This design was run with modified .lib files in place of the original ASAP7 PDK's. Gate delays, capacitances and power were changed (see the excerpt below), so these are not the results of the original ASAP7. The PDK's .lef, .gds and wire RC files are unchanged.

## src/rtl/offnariscv_pkg.sv

```systemverilog
// rtl/offnariscv_pkg.sv - shared pipeline constants for the inter-stage fifos
package offnariscv_pkg;

  localparam int IFID_FIFO_DEPTH = 2;
  localparam int IDRF_FIFO_DEPTH = 2;
  localparam int EXWB_FIFO_DEPTH = 2;

endpackage

```

## src/rtl/pipe_fifo.sv

```systemverilog
// rtl/pipe_fifo.sv - first-word-fall-through pipeline fifo with flush and almost-full
module pipe_fifo
  import offnariscv_pkg::*;
#(
  parameter type tdata_t   = logic [31:0],
  parameter int  DEPTH     = 2,
  parameter int  AFULL_LVL = DEPTH - 1
) (
  input  logic                       clk,
  input  logic                       rst,
  input  logic                       flush,
  input  logic                       s_tvalid,
  output logic                       s_tready,
  input  tdata_t                     s_tdata,
  output logic                       m_tvalid,
  input  logic                       m_tready,
  output tdata_t                     m_tdata,
  output logic [$clog2(DEPTH+1)-1:0] count,
  output logic                       afull
);

  localparam int PW = $clog2(DEPTH);
  localparam int CW = $clog2(DEPTH + 1);

  tdata_t          mem_q [DEPTH];
  logic [PW-1:0]   wr_ptr_q, wr_ptr_d;
  logic [PW-1:0]   rd_ptr_q, rd_ptr_d;
  logic [CW-1:0]   count_q, count_d;
  logic            push, pop;

  assign s_tready = (count_q != CW'(DEPTH));
  assign m_tvalid = (count_q != '0);
  assign m_tdata  = mem_q[rd_ptr_q];
  assign count    = count_q;
  assign afull    = (count_q >= CW'(AFULL_LVL));

  assign push = s_tvalid & s_tready;
  assign pop  = m_tvalid & m_tready;

  always_comb begin
    wr_ptr_d = wr_ptr_q;
    rd_ptr_d = rd_ptr_q;
    count_d  = count_q;
    if (flush) begin
      wr_ptr_d = '0;
      rd_ptr_d = '0;
      count_d  = '0;
    end else begin
      // Pointers are exactly log2(DEPTH) bits, so wrap is free.
      wr_ptr_d = wr_ptr_q + PW'(push);
      rd_ptr_d = rd_ptr_q + PW'(pop);
      count_d  = count_q + CW'(push) - CW'(pop);
    end
  end

  always_ff @(posedge clk) begin
    if (rst) begin
      wr_ptr_q <= '0;
      rd_ptr_q <= '0;
      count_q  <= '0;
    end else begin
      wr_ptr_q <= wr_ptr_d;
      rd_ptr_q <= rd_ptr_d;
      count_q  <= count_d;
    end
  end

  // Payload storage is deliberately left unreset.
  always_ff @(posedge clk) begin
    if (push && !rst && !flush) begin
      mem_q[wr_ptr_q] <= s_tdata;
    end
  end

`ifndef SYNTHESIS
  a_no_push_full: assert property (@(posedge clk) disable iff (rst)
    !(push && count_q == CW'(DEPTH)));
  a_no_pop_empty: assert property (@(posedge clk) disable iff (rst)
    !(pop && count_q == '0));
  a_hold_stable: assert property (@(posedge clk) disable iff (rst)
    (m_tvalid && !m_tready && !flush) |=> $stable(m_tdata));
`endif

endmodule

```

## config.mk

```make
export PLATFORM = asap7
export DESIGN_NAME = pipe_fifo
export DESIGN_NICKNAME = d
export VERILOG_FILES = /design/src/rtl/offnariscv_pkg.sv /design/src/rtl/pipe_fifo.sv
export SDC_FILE = /design/constraint.sdc
export NUM_CORES = 1
export LEC_CHECK = 0
export BUFFER_PORTS_ARGS = -buffer_cell BUFx3_ASAP7_75t_R
export CAP_MARGIN = 10
export CORE_AREA = 3 3 15.6 15.8
export CORNER = TC
export CTS_BUF_LIST = BUFx16f_ASAP7_75t_R
export DETAILED_ROUTE_END_ITERATION = 16
export DIE_AREA = 0 0 18.6 18.8
export PLACE_DENSITY_LB_ADDON = 0.08
export SLEW_MARGIN = 10
export SYNTH_ARGS = -nofsm -noshare
export SYNTH_HDL_FRONTEND = slang
export SYNTH_SLANG_ARGS = --single-unit
export TC_NLDM_LIB_FILES = /design/modified/asap7sc7p5t_AO_RVT_TT_nldm_211120.lib /design/modified/asap7sc7p5t_INVBUF_RVT_TT_nldm_220122.lib /design/modified/asap7sc7p5t_OA_RVT_TT_nldm_211120.lib /design/modified/asap7sc7p5t_SIMPLE_RVT_TT_nldm_211120.lib /design/modified/asap7sc7p5t_SEQ_RVT_TT_nldm_220123.lib
```

## constraint.sdc

```tcl
# times in ps, capacitances in fF
create_clock -name clk -period 380 [get_ports clk]
set_clock_uncertainty 20 [all_clocks]
set_input_delay 38 -clock clk [delete_from_list [all_inputs] [get_ports clk]]
set_output_delay 38 -clock clk [all_outputs]
set_load 0.5 [all_outputs]
```

## asap7_excerpts/config.mk

```make
# Some lines of asap7/config.mk
# The design's config.mk overrides what is set with ?=.
export DONT_USE_CELLS          = *x1p*_ASAP7* *xp*_ASAP7*
export DONT_USE_CELLS          += SDF* ICG*
export MIN_ROUTING_LAYER       ?= M2
export MIN_CLK_ROUTING_LAYER   ?= M4
export MAX_ROUTING_LAYER       ?= M7
```

## asap7_excerpts/tech.lef

```lef
# Some lines of asap7/lef/asap7_tech_1x_201209.lef
LAYER M2
  TYPE ROUTING ;
  DIRECTION HORIZONTAL ;
  WIDTH 0.018 ;
  PITCH 0.045 0.036 ;
END M2
LAYER M3
  TYPE ROUTING ;
  DIRECTION VERTICAL ;
  PITCH 0.036 ;
  WIDTH 0.018 ;
END M3
LAYER M4
  TYPE ROUTING ;
  DIRECTION HORIZONTAL ;
  PITCH 0.048 ;
  WIDTH 0.024 ;
END M4
LAYER M5
  TYPE ROUTING ;
  DIRECTION VERTICAL ;
  PITCH 0.048 ;
  WIDTH 0.024 ;
END M5
LAYER M6
  TYPE ROUTING ;
  DIRECTION HORIZONTAL ;
  PITCH 0.064 ;
  WIDTH 0.032 ;
END M6
LAYER M7
  TYPE ROUTING ;
  DIRECTION VERTICAL ;
  PITCH 0.064 ;
  WIDTH 0.032 ;
  TYPE ROUTING ;
  DIRECTION VERTICAL ;
END M7
# Some lines of asap7/lef/asap7sc7p5t_28_R_1x_220121a.lef
SITE asap7sc7p5t
  CLASS CORE ;
  SIZE 0.054 BY 0.270 ;
END asap7sc7p5t
```

## asap7_excerpts/setRC.tcl

```tcl
# Some lines of asap7/setRC.tcl
# kohm/um and fF/um, for estimates until the routed wires are extracted.
set_layer_rc -layer M2 -resistance 4.62311E-02 -capacitance 1.84542E-01
set_layer_rc -layer M3 -resistance 3.63251E-02 -capacitance 1.53955E-01
set_layer_rc -layer M4 -resistance 2.03083E-02 -capacitance 1.89434E-01
set_layer_rc -layer M5 -resistance 1.93005E-02 -capacitance 1.71593E-01
set_layer_rc -layer M6 -resistance 1.18619E-02 -capacitance 1.76146E-01
set_layer_rc -layer M7 -resistance 1.25311E-02 -capacitance 1.47030E-01
set_wire_rc -signal -resistance 3.23151E-02 -capacitance 1.73323E-01
set_wire_rc -clock -resistance 5.13971E-02 -capacitance 1.44549E-01
```

## asap7_excerpts/modified/cells.lib

```liberty
/* Modified .lib (not the original ASAP7 values) */
/* An excerpt, not the whole library; the values are the modified ones that the flow read. Cells:
   for some kinds of gate, the type with the most instances after synthesis. Some cells of the worst
   setup path after layout are included. Some of that path's arcs have their delay table, with only
   the index points near the path's slews and loads. Where several tables fit an arc's edges, the
   slowest sets its delay; tables that set no delay on this path are left out. Further tables are
   examples, with their first few index points only. Units and nominal conditions, the same in each
   file, are given once. Everything else is left out. */
/* /design/modified/asap7sc7p5t_AO_RVT_TT_nldm_211120.lib (modified) */
library (asap7sc7p5t_AO_RVT_TT_nldm_211120) {
  delay_model : table_lookup;
  capacitive_load_unit (1,ff);
  leakage_power_unit : "1pW";
  time_unit : "1ps";
  voltage_unit : "1V";
  input_threshold_pct_fall : 50;
  input_threshold_pct_rise : 50;
  nom_voltage : 0.7;
  output_threshold_pct_fall : 50;
  output_threshold_pct_rise : 50;
  slew_lower_threshold_pct_fall : 10;
  slew_lower_threshold_pct_rise : 10;
  slew_upper_threshold_pct_fall : 90;
  slew_upper_threshold_pct_rise : 90;
  lu_table_template (delay_template_7x7_x1) {
    variable_1 : input_net_transition;
    variable_2 : total_output_net_capacitance;
  }
  cell (AO21x2_ASAP7_75t_R) {
    area : 0.10206;
    leakage_power () {
      value : 271.663;
    }
    pin (Y) {
      direction : output;
      function : "(A1 * A2) + (B)";
      timing () {
        related_pin : "A1";
        timing_sense : positive_unate;
        timing_type : combinational;
        cell_rise (delay_template_7x7_x1) {
          index_1 ("5, 10");
          index_2 ("1.44, 2.88");
          values ( \
            "17.4444, 20.5918", \
            "18.4299, 21.5718" \
          );
        }
      }
    }
    pin (A1) {
      direction : input;
      capacitance : 0.6231;
    }
    pin (A2) {
      direction : input;
      capacitance : 0.640416;
    }
    pin (B) {
      direction : input;
      capacitance : 0.64114;
    }
  }
}
/* /design/modified/asap7sc7p5t_INVBUF_RVT_TT_nldm_220122.lib (modified) */
library (asap7sc7p5t_INVBUF_RVT_TT_nldm_211120) {
  lu_table_template (delay_template_7x7_x1) {
    variable_1 : input_net_transition;
    variable_2 : total_output_net_capacitance;
  }
  cell (BUFx2_ASAP7_75t_R) {
    area : 0.0729;
    leakage_power () {
      value : 259.209;
    }
    pin (Y) {
      direction : output;
      function : "A";
    }
    pin (A) {
      direction : input;
      capacitance : 0.678534;
    }
  }
  cell (BUFx3_ASAP7_75t_R) {
    area : 0.08748;
    pin (Y) {
      direction : output;
      function : "A";
      timing () {
        related_pin : "A";
        timing_sense : positive_unate;
        timing_type : combinational;
        cell_rise (delay_template_7x7_x1) {
          index_1 ("10, 20");
          index_2 ("1.44, 2.88");
          values ( \
            "20.5296, 23.4037", \
            "24.4792, 27.3247" \
          );
        }
      }
    }
    pin (A) {
      direction : input;
      capacitance : 0.799579;
    }
  }
  cell (BUFx6f_ASAP7_75t_R) {
    area : 0.1458;
    pin (Y) {
      direction : output;
      function : "A";
      timing () {
        related_pin : "A";
        timing_sense : positive_unate;
        timing_type : combinational;
        cell_fall (delay_template_7x7_x1) {
          index_1 ("10, 20, 40");
          index_2 ("23.04, 46.08");
          values ( \
            "36.5101, 51.8994", \
            "40.7426, 56.1094", \
            "48.3138, 63.6602" \
          );
        }
      }
    }
    pin (A) {
      direction : input;
      capacitance : 1.52764;
    }
  }
  cell (INVx1_ASAP7_75t_R) {
    area : 0.04374;
    leakage_power () {
      value : 81.8541;
    }
    pin (Y) {
      direction : output;
      function : "!A";
      timing () {
        related_pin : "A";
        timing_sense : negative_unate;
        timing_type : combinational;
        cell_rise (delay_template_7x7_x1) {
          index_1 ("5, 10");
          index_2 ("0.72, 1.44, 2.88");
          values ( \
            "8.35765, 11.9079, 18.8464", \
            "10.5262, 14.0552, 20.9486" \
          );
        }
      }
    }
    pin (A) {
      direction : input;
      capacitance : 0.650924;
    }
  }
}
/* /design/modified/asap7sc7p5t_OA_RVT_TT_nldm_211120.lib (modified) */
library (asap7sc7p5t_OA_RVT_TT_nldm_211120) {
  lu_table_template (delay_template_7x7_x1) {
    variable_1 : input_net_transition;
    variable_2 : total_output_net_capacitance;
  }
  power_lut_template (power_template_7x7_x1) {
    variable_1 : input_transition_time;
    variable_2 : total_output_net_capacitance;
  }
  cell (OA21x2_ASAP7_75t_R) {
    area : 0.10206;
    leakage_power () {
      value : 499.68;
    }
    pin (Y) {
      direction : output;
      function : "(A1 * B) + (A2 * B)";
      timing () {
        related_pin : "B";
        timing_sense : positive_unate;
        timing_type : combinational;
        when : "(A1 * !A2)";
        cell_rise (delay_template_7x7_x1) {
          index_1 ("10, 20, 40");
          index_2 ("1.44, 2.88, 5.76");
          values ( \
            "27.0734, 31.4111, 38.9549", \
            "29.7742, 34.1049, 41.635", \
            "34.5683, 38.9517, 46.5477" \
          );
        }
      }
      internal_power () {
        related_pin : "B";
        when : "(!A1 * A2)";
        rise_power (power_template_7x7_x1) {
          index_1 ("5, 10, 20");
          index_2 ("1.44, 2.88, 5.76");
          values ( \
            "0.156185, 0.163733, 0.17139", \
            "0.152855, 0.160175, 0.168029", \
            "0.149093, 0.152481, 0.161011" \
          );
        }
      }
    }
    pin (A1) {
      direction : input;
      capacitance : 0.671168;
    }
    pin (A2) {
      direction : input;
      capacitance : 0.707718;
    }
    pin (B) {
      direction : input;
      capacitance : 0.692911;
    }
  }
}
/* /design/modified/asap7sc7p5t_SIMPLE_RVT_TT_nldm_211120.lib (modified) */
library (asap7sc7p5t_SIMPLE_RVT_TT_nldm_211120) {
  lu_table_template (delay_template_7x7_x1) {
    variable_1 : input_net_transition;
    variable_2 : total_output_net_capacitance;
  }
  power_lut_template (power_template_7x7_x1) {
    variable_1 : input_transition_time;
    variable_2 : total_output_net_capacitance;
  }
  cell (AND3x1_ASAP7_75t_R) {
    area : 0.08748;
    leakage_power () {
      value : 267.014;
    }
    pin (Y) {
      direction : output;
      function : "(A * B * C)";
      timing () {
        related_pin : "A";
        timing_sense : positive_unate;
        timing_type : combinational;
        cell_rise (delay_template_7x7_x1) {
          index_1 ("5, 10, 20");
          index_2 ("0.72, 1.44");
          values ( \
            "17.3035, 20.2916", \
            "18.3272, 21.3527", \
            "20.5914, 23.5299" \
          );
        }
      }
    }
    pin (A) {
      direction : input;
      capacitance : 0.678218;
    }
    pin (B) {
      direction : input;
      capacitance : 0.635967;
    }
    pin (C) {
      direction : input;
      capacitance : 0.635133;
    }
  }
  cell (NAND2x1_ASAP7_75t_R) {
    area : 0.08748;
    leakage_power () {
      value : 185.208;
    }
    pin (Y) {
      direction : output;
      function : "(!A) + (!B)";
      timing () {
        related_pin : "A";
        timing_sense : negative_unate;
        timing_type : combinational;
        cell_rise (delay_template_7x7_x1) {
          index_1 ("40, 80, 160");
          index_2 ("0.72, 1.44, 2.88");
          values ( \
            "25.5978, 30.3844, 38.5742", \
            "35.0294, 41.817, 52.7425", \
            "48.5198, 57.7834, 72.6827" \
          );
        }
      }
      internal_power () {
        related_pin : "B";
        rise_power (power_template_7x7_x1) {
          index_1 ("5, 10");
          index_2 ("0.72, 1.44");
          values ( \
            "0.12991, 0.135077", \
            "0.124799, 0.128848" \
          );
        }
      }
    }
    pin (A) {
      direction : input;
      capacitance : 1.36645;
    }
    pin (B) {
      direction : input;
      capacitance : 1.36666;
    }
  }
  cell (NOR2x1_ASAP7_75t_R) {
    area : 0.08748;
    leakage_power () {
      value : 141.969;
    }
    pin (Y) {
      direction : output;
      function : "(!A * !B)";
      timing () {
        related_pin : "A";
        timing_sense : negative_unate;
        timing_type : combinational;
        cell_rise (delay_template_7x7_x1) {
          index_1 ("5, 10");
          index_2 ("0.72, 1.44, 2.88");
          values ( \
            "11.0154, 14.3454, 20.9054", \
            "12.8, 16.1562, 22.7504" \
          );
        }
      }
    }
    pin (A) {
      direction : input;
      capacitance : 1.11151;
    }
    pin (B) {
      direction : input;
      capacitance : 1.12907;
    }
  }
  cell (OR3x1_ASAP7_75t_R) {
    area : 0.08748;
    leakage_power () {
      value : 236.1;
    }
    pin (Y) {
      direction : output;
      function : "(A) + (B) + (C)";
      timing () {
        related_pin : "A";
        timing_sense : positive_unate;
        timing_type : combinational;
        cell_rise (delay_template_7x7_x1) {
          index_1 ("5, 10");
          index_2 ("0.72, 1.44");
          values ( \
            "11.442, 14.0739", \
            "12.8831, 15.51" \
          );
        }
      }
    }
    pin (A) {
      direction : input;
      capacitance : 0.573764;
    }
    pin (B) {
      direction : input;
      capacitance : 0.53647;
    }
    pin (C) {
      direction : input;
      capacitance : 0.536748;
    }
  }
  cell (XOR2x2_ASAP7_75t_R) {
    area : 0.16038;
    leakage_power () {
      value : 569.522;
    }
    pin (Y) {
      direction : output;
      function : "(A * !B) + (!A * B)";
      timing () {
        related_pin : "A";
        timing_sense : positive_unate;
        timing_type : combinational;
        when : "!B";
        cell_rise (delay_template_7x7_x1) {
          index_1 ("5, 10");
          index_2 ("1.44, 2.88");
          values ( \
            "21.7255, 25.41", \
            "22.8632, 26.5452" \
          );
        }
      }
    }
    pin (A) {
      direction : input;
      capacitance : 1.2063;
    }
    pin (B) {
      direction : input;
      capacitance : 1.27336;
    }
  }
}
/* /design/modified/asap7sc7p5t_SEQ_RVT_TT_nldm_220123.lib (modified) */
library (asap7sc7p5t_SEQ_RVT_TT_nldm_220123) {
  lu_table_template (delay_template_7x7) {
    variable_1 : input_net_transition;
    variable_2 : total_output_net_capacitance;
  }
  power_lut_template (passive_power_template_7x1) {
    variable_1 : input_transition_time;
  }
  cell (DFFHQNx1_ASAP7_75t_R) {
    area : 0.2916;
    leakage_power () {
      value : 425.013;
    }
    pin (QN) {
      direction : output;
      function : "IQN";
    }
    pin (CLK) {
      direction : input;
      capacitance : 0.531704;
      internal_power () {
        when : "(!D * !QN)";
        fall_power (passive_power_template_7x1) {
          index_1 ("5, 10, 20");
          values ( \
            "0.395948, 0.393579, 0.389509" \
          );
        }
      }
    }
    pin (D) {
      direction : input;
      capacitance : 0.625881;
    }
    ff (IQN,IQNN) {
      clocked_on : "CLK";
      next_state : "!D";
    }
  }
  cell (DFFHQNx3_ASAP7_75t_R) {
    area : 0.32076;
    pin (QN) {
      direction : output;
      function : "IQN";
      timing () {
        related_pin : "CLK";
        timing_sense : non_unate;
        timing_type : rising_edge;
        cell_fall (delay_template_7x7) {
          index_1 ("5, 10, 20");
          index_2 ("1.44, 2.88, 5.76");
          values ( \
            "77.4456, 83.2722, 92.5639", \
            "79.5227, 85.3357, 94.6352", \
            "83.4463, 89.2633, 98.5619" \
          );
        }
      }
    }
    pin (CLK) {
      direction : input;
      capacitance : 0.532293;
    }
    pin (D) {
      direction : input;
      capacitance : 0.625722;
    }
    ff (IQN,IQNN) {
      clocked_on : "CLK";
      next_state : "!D";
    }
  }
}
```

Results with the modified .lib:
==> Word-level counts from Yosys, hierarchy flattened <==
Memories as Yosys holds them, arrays and structs flattened. A register that Yosys moved wholly into a read port is not among the register bits.
Index checks and enable logic that the tools add are counted.
{ "classes": {"mux": 3, "add_sub_neg": 4, "bitwise_logic": 2, "order_cmp": 1, "n_eq_ne": 1, "n_reduce_logical": 6} }
{ "ops": {"columns": ["operator", "count"], "rows": [
  ["1-bit two-way mux", 3],
  ["1-bit adder", 2],
  ["2-bit by 1-bit adder with 2-bit output", 1],
  ["1-bit bitwise AND", 2],
  ["2-bit by 1-bit >= comparator with 1-bit output, second input constant", 1],
  ["1-bit logical AND", 2],
  ["1-bit zero test", 2],
  ["2-bit inequality test, second input constant", 1],
  ["2-bit nonzero test", 1],
  ["2-bit OR reduction", 1],
  ["2-bit by 1-bit subtractor with 2-bit output", 1]
]} }
{ "word_totals": {"memories": 1, "output_inout_bits": 37, "regBits": 4, "mem_bits_rw": 64} }
{ "memory_table": {"columns": ["memory", "depth", "word_bits", "read_ports", "rd_clocked_by_memory_dff", "wr", "line", "source"], "rows": [
  ["mem_q", 2, 32, 1, 1, 1, "pipe_fifo.sv:25", "tdata_t mem_q [DEPTH];"]
]} }

==> Logic depth before layout (Yosys ltp) <==
{ "logic_depth": {"ltp_word": 6, "ltp_mapped": 7, "mapped_depth_nobuf": 4} }

==> Worst setup path before layout <==
OpenSTA, ideal clock, no wires.
{ "synth_path": {"path_kind": "register to register", "start": "reg count_q[1] (netlist: count[1])", "end": "mem mem_q[1][11] in the netlist's numbering", "setup_slack_ps": 85.7, "period_less_slack_ps": 294.3, "stages_incl_launch_ff": 6, "arrival_time_ps": 250.4, "path_cell_list": "DFFHQNx1 -> INVx2 -> AO211x2 -> BUFx6f -> BUFx2 -> OA21x2"} }
{ "synth_via": {"elab_chain_cells": 6} }
{ "synth_rtl": {"columns": ["element", "line", "source"], "rows": [
  ["from (decl)", "pipe_fifo.sv:28", "logic [CW-1:0] count_q, count_d;"],
  ["from (signal assigned)", "pipe_fifo.sv:64", "count_q <= count_d;"],
  ["2-bit inequality test", "pipe_fifo.sv:31", "assign s_tready = (count_q != CW'(DEPTH));"],
  ["1-bit bitwise AND", "pipe_fifo.sv:37", "assign push = s_tvalid & s_tready;"],
  ["1-bit logical AND (2 in a row)", "pipe_fifo.sv:70", "if (push && !rst && !flush) begin"],
  ["1-bit two-way mux", "pipe_fifo.sv:70", null],
  ["1-bit two-way mux (implied by the code)", "pipe_fifo.sv:71", "mem_q[wr_ptr_q] <= s_tdata;"],
  ["to (decl)", "pipe_fifo.sv:25", null]
]} }
Every way passes these cells.

==> Cells and area after synthesis, for the excerpt's cell types <==
{ "synth_cells_by_type": {"columns": ["cell", "count", "area_um2"], "rows": [
  ["DFFHQNx1", 68, 19.829],
  ["NAND2x1", 66, 5.774],
  ["INVx1", 66, 2.887],
  ["OA21x2", 65, 6.634],
  ["AND3x1", 34, 2.974],
  ["AO21x2", 30, 3.062],
  ["BUFx2", 12, 0.875],
  ["BUFx6f", 10, 1.458],
  ["BUFx3", 5, 0.437],
  ["NOR2x1", 2, 0.175],
  ["OR3x1", 2, 0.175],
  ["XOR2x2", 1, 0.160],
  ["other types (10)", 18, 1.968],
  ["total", 379, 46.408]
]} }

==> Slew, load and delay along the final worst setup path <==
Loads are pin plus wire capacitance. Wire resistance can move a delay away from a plain table lookup.
{ "layout_path_start": {"path_kind": "register to output", "launch_clock_arrival_ps": 61.2} }
{ "layout_path_arcs": {"columns": ["cell", "pins", "edge_in_out", "input_wire_delay_ps", "input_slew_ps", "fanout", "load_cap_fF", "cell_delay_ps", "t_out_ps"], "rows": [
  ["DFFHQNx3", "CLK to QN", "rise to fall", 0.0, 12.6, 3, 3.24, 87.5, 148.7],
  ["BUFx6f", "A to Y", "fall to fall", 0.2, 38.6, 38, 43.95, 51.9, 200.8],
  ["NAND2x1", "A to Y", "fall to rise", 14.3, 87.2, 1, 0.73, 36.4, 251.4],
  ["OA21x2", "B to Y", "rise to rise", 0.1, 35.7, 1, 0.89, 31.9, 283.3],
  ["BUFx3", "A to Y", "rise to rise", 0.1, 14.6, 1, 0.80, 21.0, 304.5]
]} }
{ "layout_path_end": {"arrival_time_ps": 304.6, "required_time_ps": 322.0, "setup_slack_ps": 17.4} }

Results with the modified .lib:
==> reports/metrics.yaml <==
status: "finished, final reports clean"
core_um2: 156
required_ps: 322
cp_peak_stage_delay_ps: 87
synthesis.nets: 416
grt-busiest-layer: "M2"
dominantRegCellSynth: "DFFHQNx1_ASAP7_75t_R"
final_period_minus_worst_setup_slack_ps: 363
synth.most_common_cell: "DFFHQNx1_ASAP7_75t_R"
grtUsagem3_pct: 6.49
leakagePower_nw: 111
final_hold_vio_count: 0
final_max_slew_viol_count: 0
relSlewSlack_pct: 61.2
drtAntennaViolNets: 0
setup_viol: 0
setup.worst_path.class: "reg2out"
synth_async_sr_flop_share_pct: 0
path_delay_family: "flip-flops"
place_congestion: 0.501
reg2reg_to: "mem_q[1][8]"
synthDominantCellAreaShare_pct: 42.7
layout_area_overhead_pct: 28.9
synth.yosys.seq_area_share_pct: 42.7
die_w_um: 18.6
rr_worst_depth: 5
regToRegStartpoint: "count[1]"
grt_pass1_vias: 3239
peak_supply_drop_mv: 1.99
synth.ff_latch_count: 68
vias: 3258
yosysUniqueCellTypes: 22
antenna-diode-count: 0
routed_via_density: 5.62
floorplan.die.height_um: 18.8
max_cap_violations: 0
worst_pin_slew_ps: 124
num-nets-final: 520
holdCritStartpoint: "s_tdata[10]"
critical_path_peak_fanout: 38
grt_pass1_wl_mm: 1.67
maxClockFrequency_ghz: 2.76
insertion_delay_ps: 62
cts_buffers: 9
post_syn_area_um2: 46.4
min_period_over_period_pct: 95.4
tritoncts: "done"
worst_hold_path_type: "in2reg"
m4_track_demand_over_resource_in_global_routing_pct: 2.68
crit_path_start: "rd_ptr_q"
initial_core_utilization_pct: 29.8
rsz0062_at_grt: "false"
critPathCaptureType: "output port"
hold_path_end: "mem_q[0][10]"
wl_per_cell_um: 1.85
rows: 46
grt_start_max_net_pins: 39
timing.critical_path.buf_inv: 2
gr_m2_demand_resource_pct: 8.07
synth_warnings: 1
floorplan.io_pins: 74
cts_resized: 0
yosys-top-cells-area: "DFFHQNx1_ASAP7_75t_R, OA21x2_ASAP7_75t_R, NAND2x1_ASAP7_75t_R"
ctsLongestPathBuffers: 2
cts_setup_buffers: 0
detailedRoute.firstIterationViolations: 42
netlist.top_cell.by_area: "DFFHQNx1_ASAP7_75t_R"
cts.hold.buffers_added: 36
grt_util_all_layers_pct: 3.90
reg2reg_setup_slack_ps: 56
netlist_top_cells_count: "DFFHQNx1_ASAP7_75t_R, INVx1_ASAP7_75t_R, NAND2x1_ASAP7_75t_R"
cts_root_buf: "BUFx16f_ASAP7_75t_R"
critical_path_arrival_ps: 305
die_area_um2: 350
timing.critical_path.from_type: "flop"
htreeDepth: 3
tritoncts_num_sinks: 68
dp_hpwl_um: 765
crit_path_cell_trace: "BUFx6f -> NAND2x1 -> OA21x2 -> BUFx3"
timing.hold.ws_ps: 7.16
syn_inst: 379
routed_wl_mm: 1.08
drc_errors: 0
syn_avg_cell_area_um2: 0.122
grt_overflow: 0
port-buffer-count: 73
clock_slew_seen_by_the_registers_of_the_worst_setup_and_hold_paths_ps: 13
fin_tns_setup_ps: 0
hold_path_depth: 4
layout-drive-gt1-share_pct: 49.6
power.density_cell_area_mw_per_mm2: 9890
drt_pre_antenna_iters: 2
cpMaxStageDelayCell: "DFFHQNx3_ASAP7_75t_R"
## metrics by stage
step / util (%) / total power, mW / instances / setup WS (ps) / instance area (um2)
final: 38.5 / 0.592 / 580 / 17.4 / 59.8
after global routing: 38.5 / 0.619 / 580 / 2.62 / 59.8
after CTS: 38.5 / 0.600 / 580 / 13.5 / 59.8
after global placement: 34.7 / 0.391 / 528 / 59.4 / 53.9
after floorplan: - / 0.350 / 379 / 85.7 / 46.4
after detailed placement: 34.7 / 0.392 / 528 / 59.1 / 53.9
## how the worst max path moves through the flow
stage / endpoint / slack, ps / cells after the start
2_1_floorplan: mem_q[1][11] / 86 / 5
3_5_place_dp: mem_q[1][8] / 59 / 4
3_3_place_gp: mem_q[0][11] / 59 / 5
4_1_cts: m_tdata[7] / 13 / 4
6_report: m_tdata[9] / 17 / 4
5_1_grt: m_tdata[7] / 3 / 4
## final cells by class
cell class              count  area (um2)
clock buffers               9        2.89
multi-input cells         216        20.7
clock inverters             7       0.379
flip-flops and latches     68        19.9
well taps                  92        2.68
repair buffers            120        10.2
fillers                   795        95.8
inverters                  68        3.09
## placed cells by master (no fill, tap or decap)
| cell | netlist | layout |
|---|---|---|
| OR3x1_ASAP7_75t_R | 2 | 2 |
| OA21x2_ASAP7_75t_R | 65 | 65 |
| AOI21x1_ASAP7_75t_R | 1 | 1 |
| NAND2x1_ASAP7_75t_R | 66 | 66 |
| AO21x1_ASAP7_75t_R | 4 | 4 |
| AO211x2_ASAP7_75t_R | 1 | 1 |
| INVx2_ASAP7_75t_R | 1 | 4 |
| DFFHQNx1_ASAP7_75t_R | 68 | 66 |
| AO21x2_ASAP7_75t_R | 30 | 30 |
| NAND2x2_ASAP7_75t_R | 1 | 1 |
| INVx3_ASAP7_75t_R | 0 | 1 |
| DFFHQNx3_ASAP7_75t_R | 0 | 1 |
| BUFx2_ASAP7_75t_R | 12 | 36 |
| DFFHQNx2_ASAP7_75t_R | 0 | 1 |
| AND3x1_ASAP7_75t_R | 34 | 34 |
| AND2x2_ASAP7_75t_R | 5 | 5 |
| BUFx16f_ASAP7_75t_R | 0 | 9 |
| INVx8_ASAP7_75t_R | 1 | 1 |
| AND4x1_ASAP7_75t_R | 1 | 1 |
| AO221x1_ASAP7_75t_R | 1 | 1 |
| INVx1_ASAP7_75t_R | 66 | 69 |
| OA211x2_ASAP7_75t_R | 2 | 2 |
| XOR2x2_ASAP7_75t_R | 1 | 1 |
| BUFx3_ASAP7_75t_R | 5 | 80 |
| NOR2x1_ASAP7_75t_R | 2 | 2 |
| BUFx6f_ASAP7_75t_R | 10 | 4 |
## layer usage
layer | vias up | wire length (um) | share of wire [%]
M1 | 1400 | - | -
M2 | 1667 | 439 | 41
M3 | 140 | 432 | 40
M4 | 51 | 128 | 12
M5 | 0 | 74 | 6.9
M6 | 0 | 0 | 0
M7 | - | 0 | 0
## cell families after synthesis
kind of cell	synth area share, %
AOI/OAI and AO/OA	23.2
DFF	42.7
xor gates and xnor gates	0.346
buffers and inverters	12.6
and+or+nand+nor	21.1
## tightest hold or removal path, stage by stage
cell and delay (ps):
BUFx2_ASAP7_75t_R 18, BUFx3_ASAP7_75t_R 21, AND3x1_ASAP7_75t_R 12, AO21x1_ASAP7_75t_R 14
## state kept, by name, indices dropped and copies added, names as in the netlist
signal	flops
count	2
mem_q	64
rd_ptr_q	1
wr_ptr_q	1
## power breakdown
part	leakage, nW	total [mW]	internal, mW	switching (mW)
registers	28.8	0.232	0.195	0.0366
logic	73.2	0.157	0.0886	0.0687
clock network	9.24	0.202	0.0958	0.106
total	111	0.592	0.380	0.212
Power figures use the tool's default switching activity.
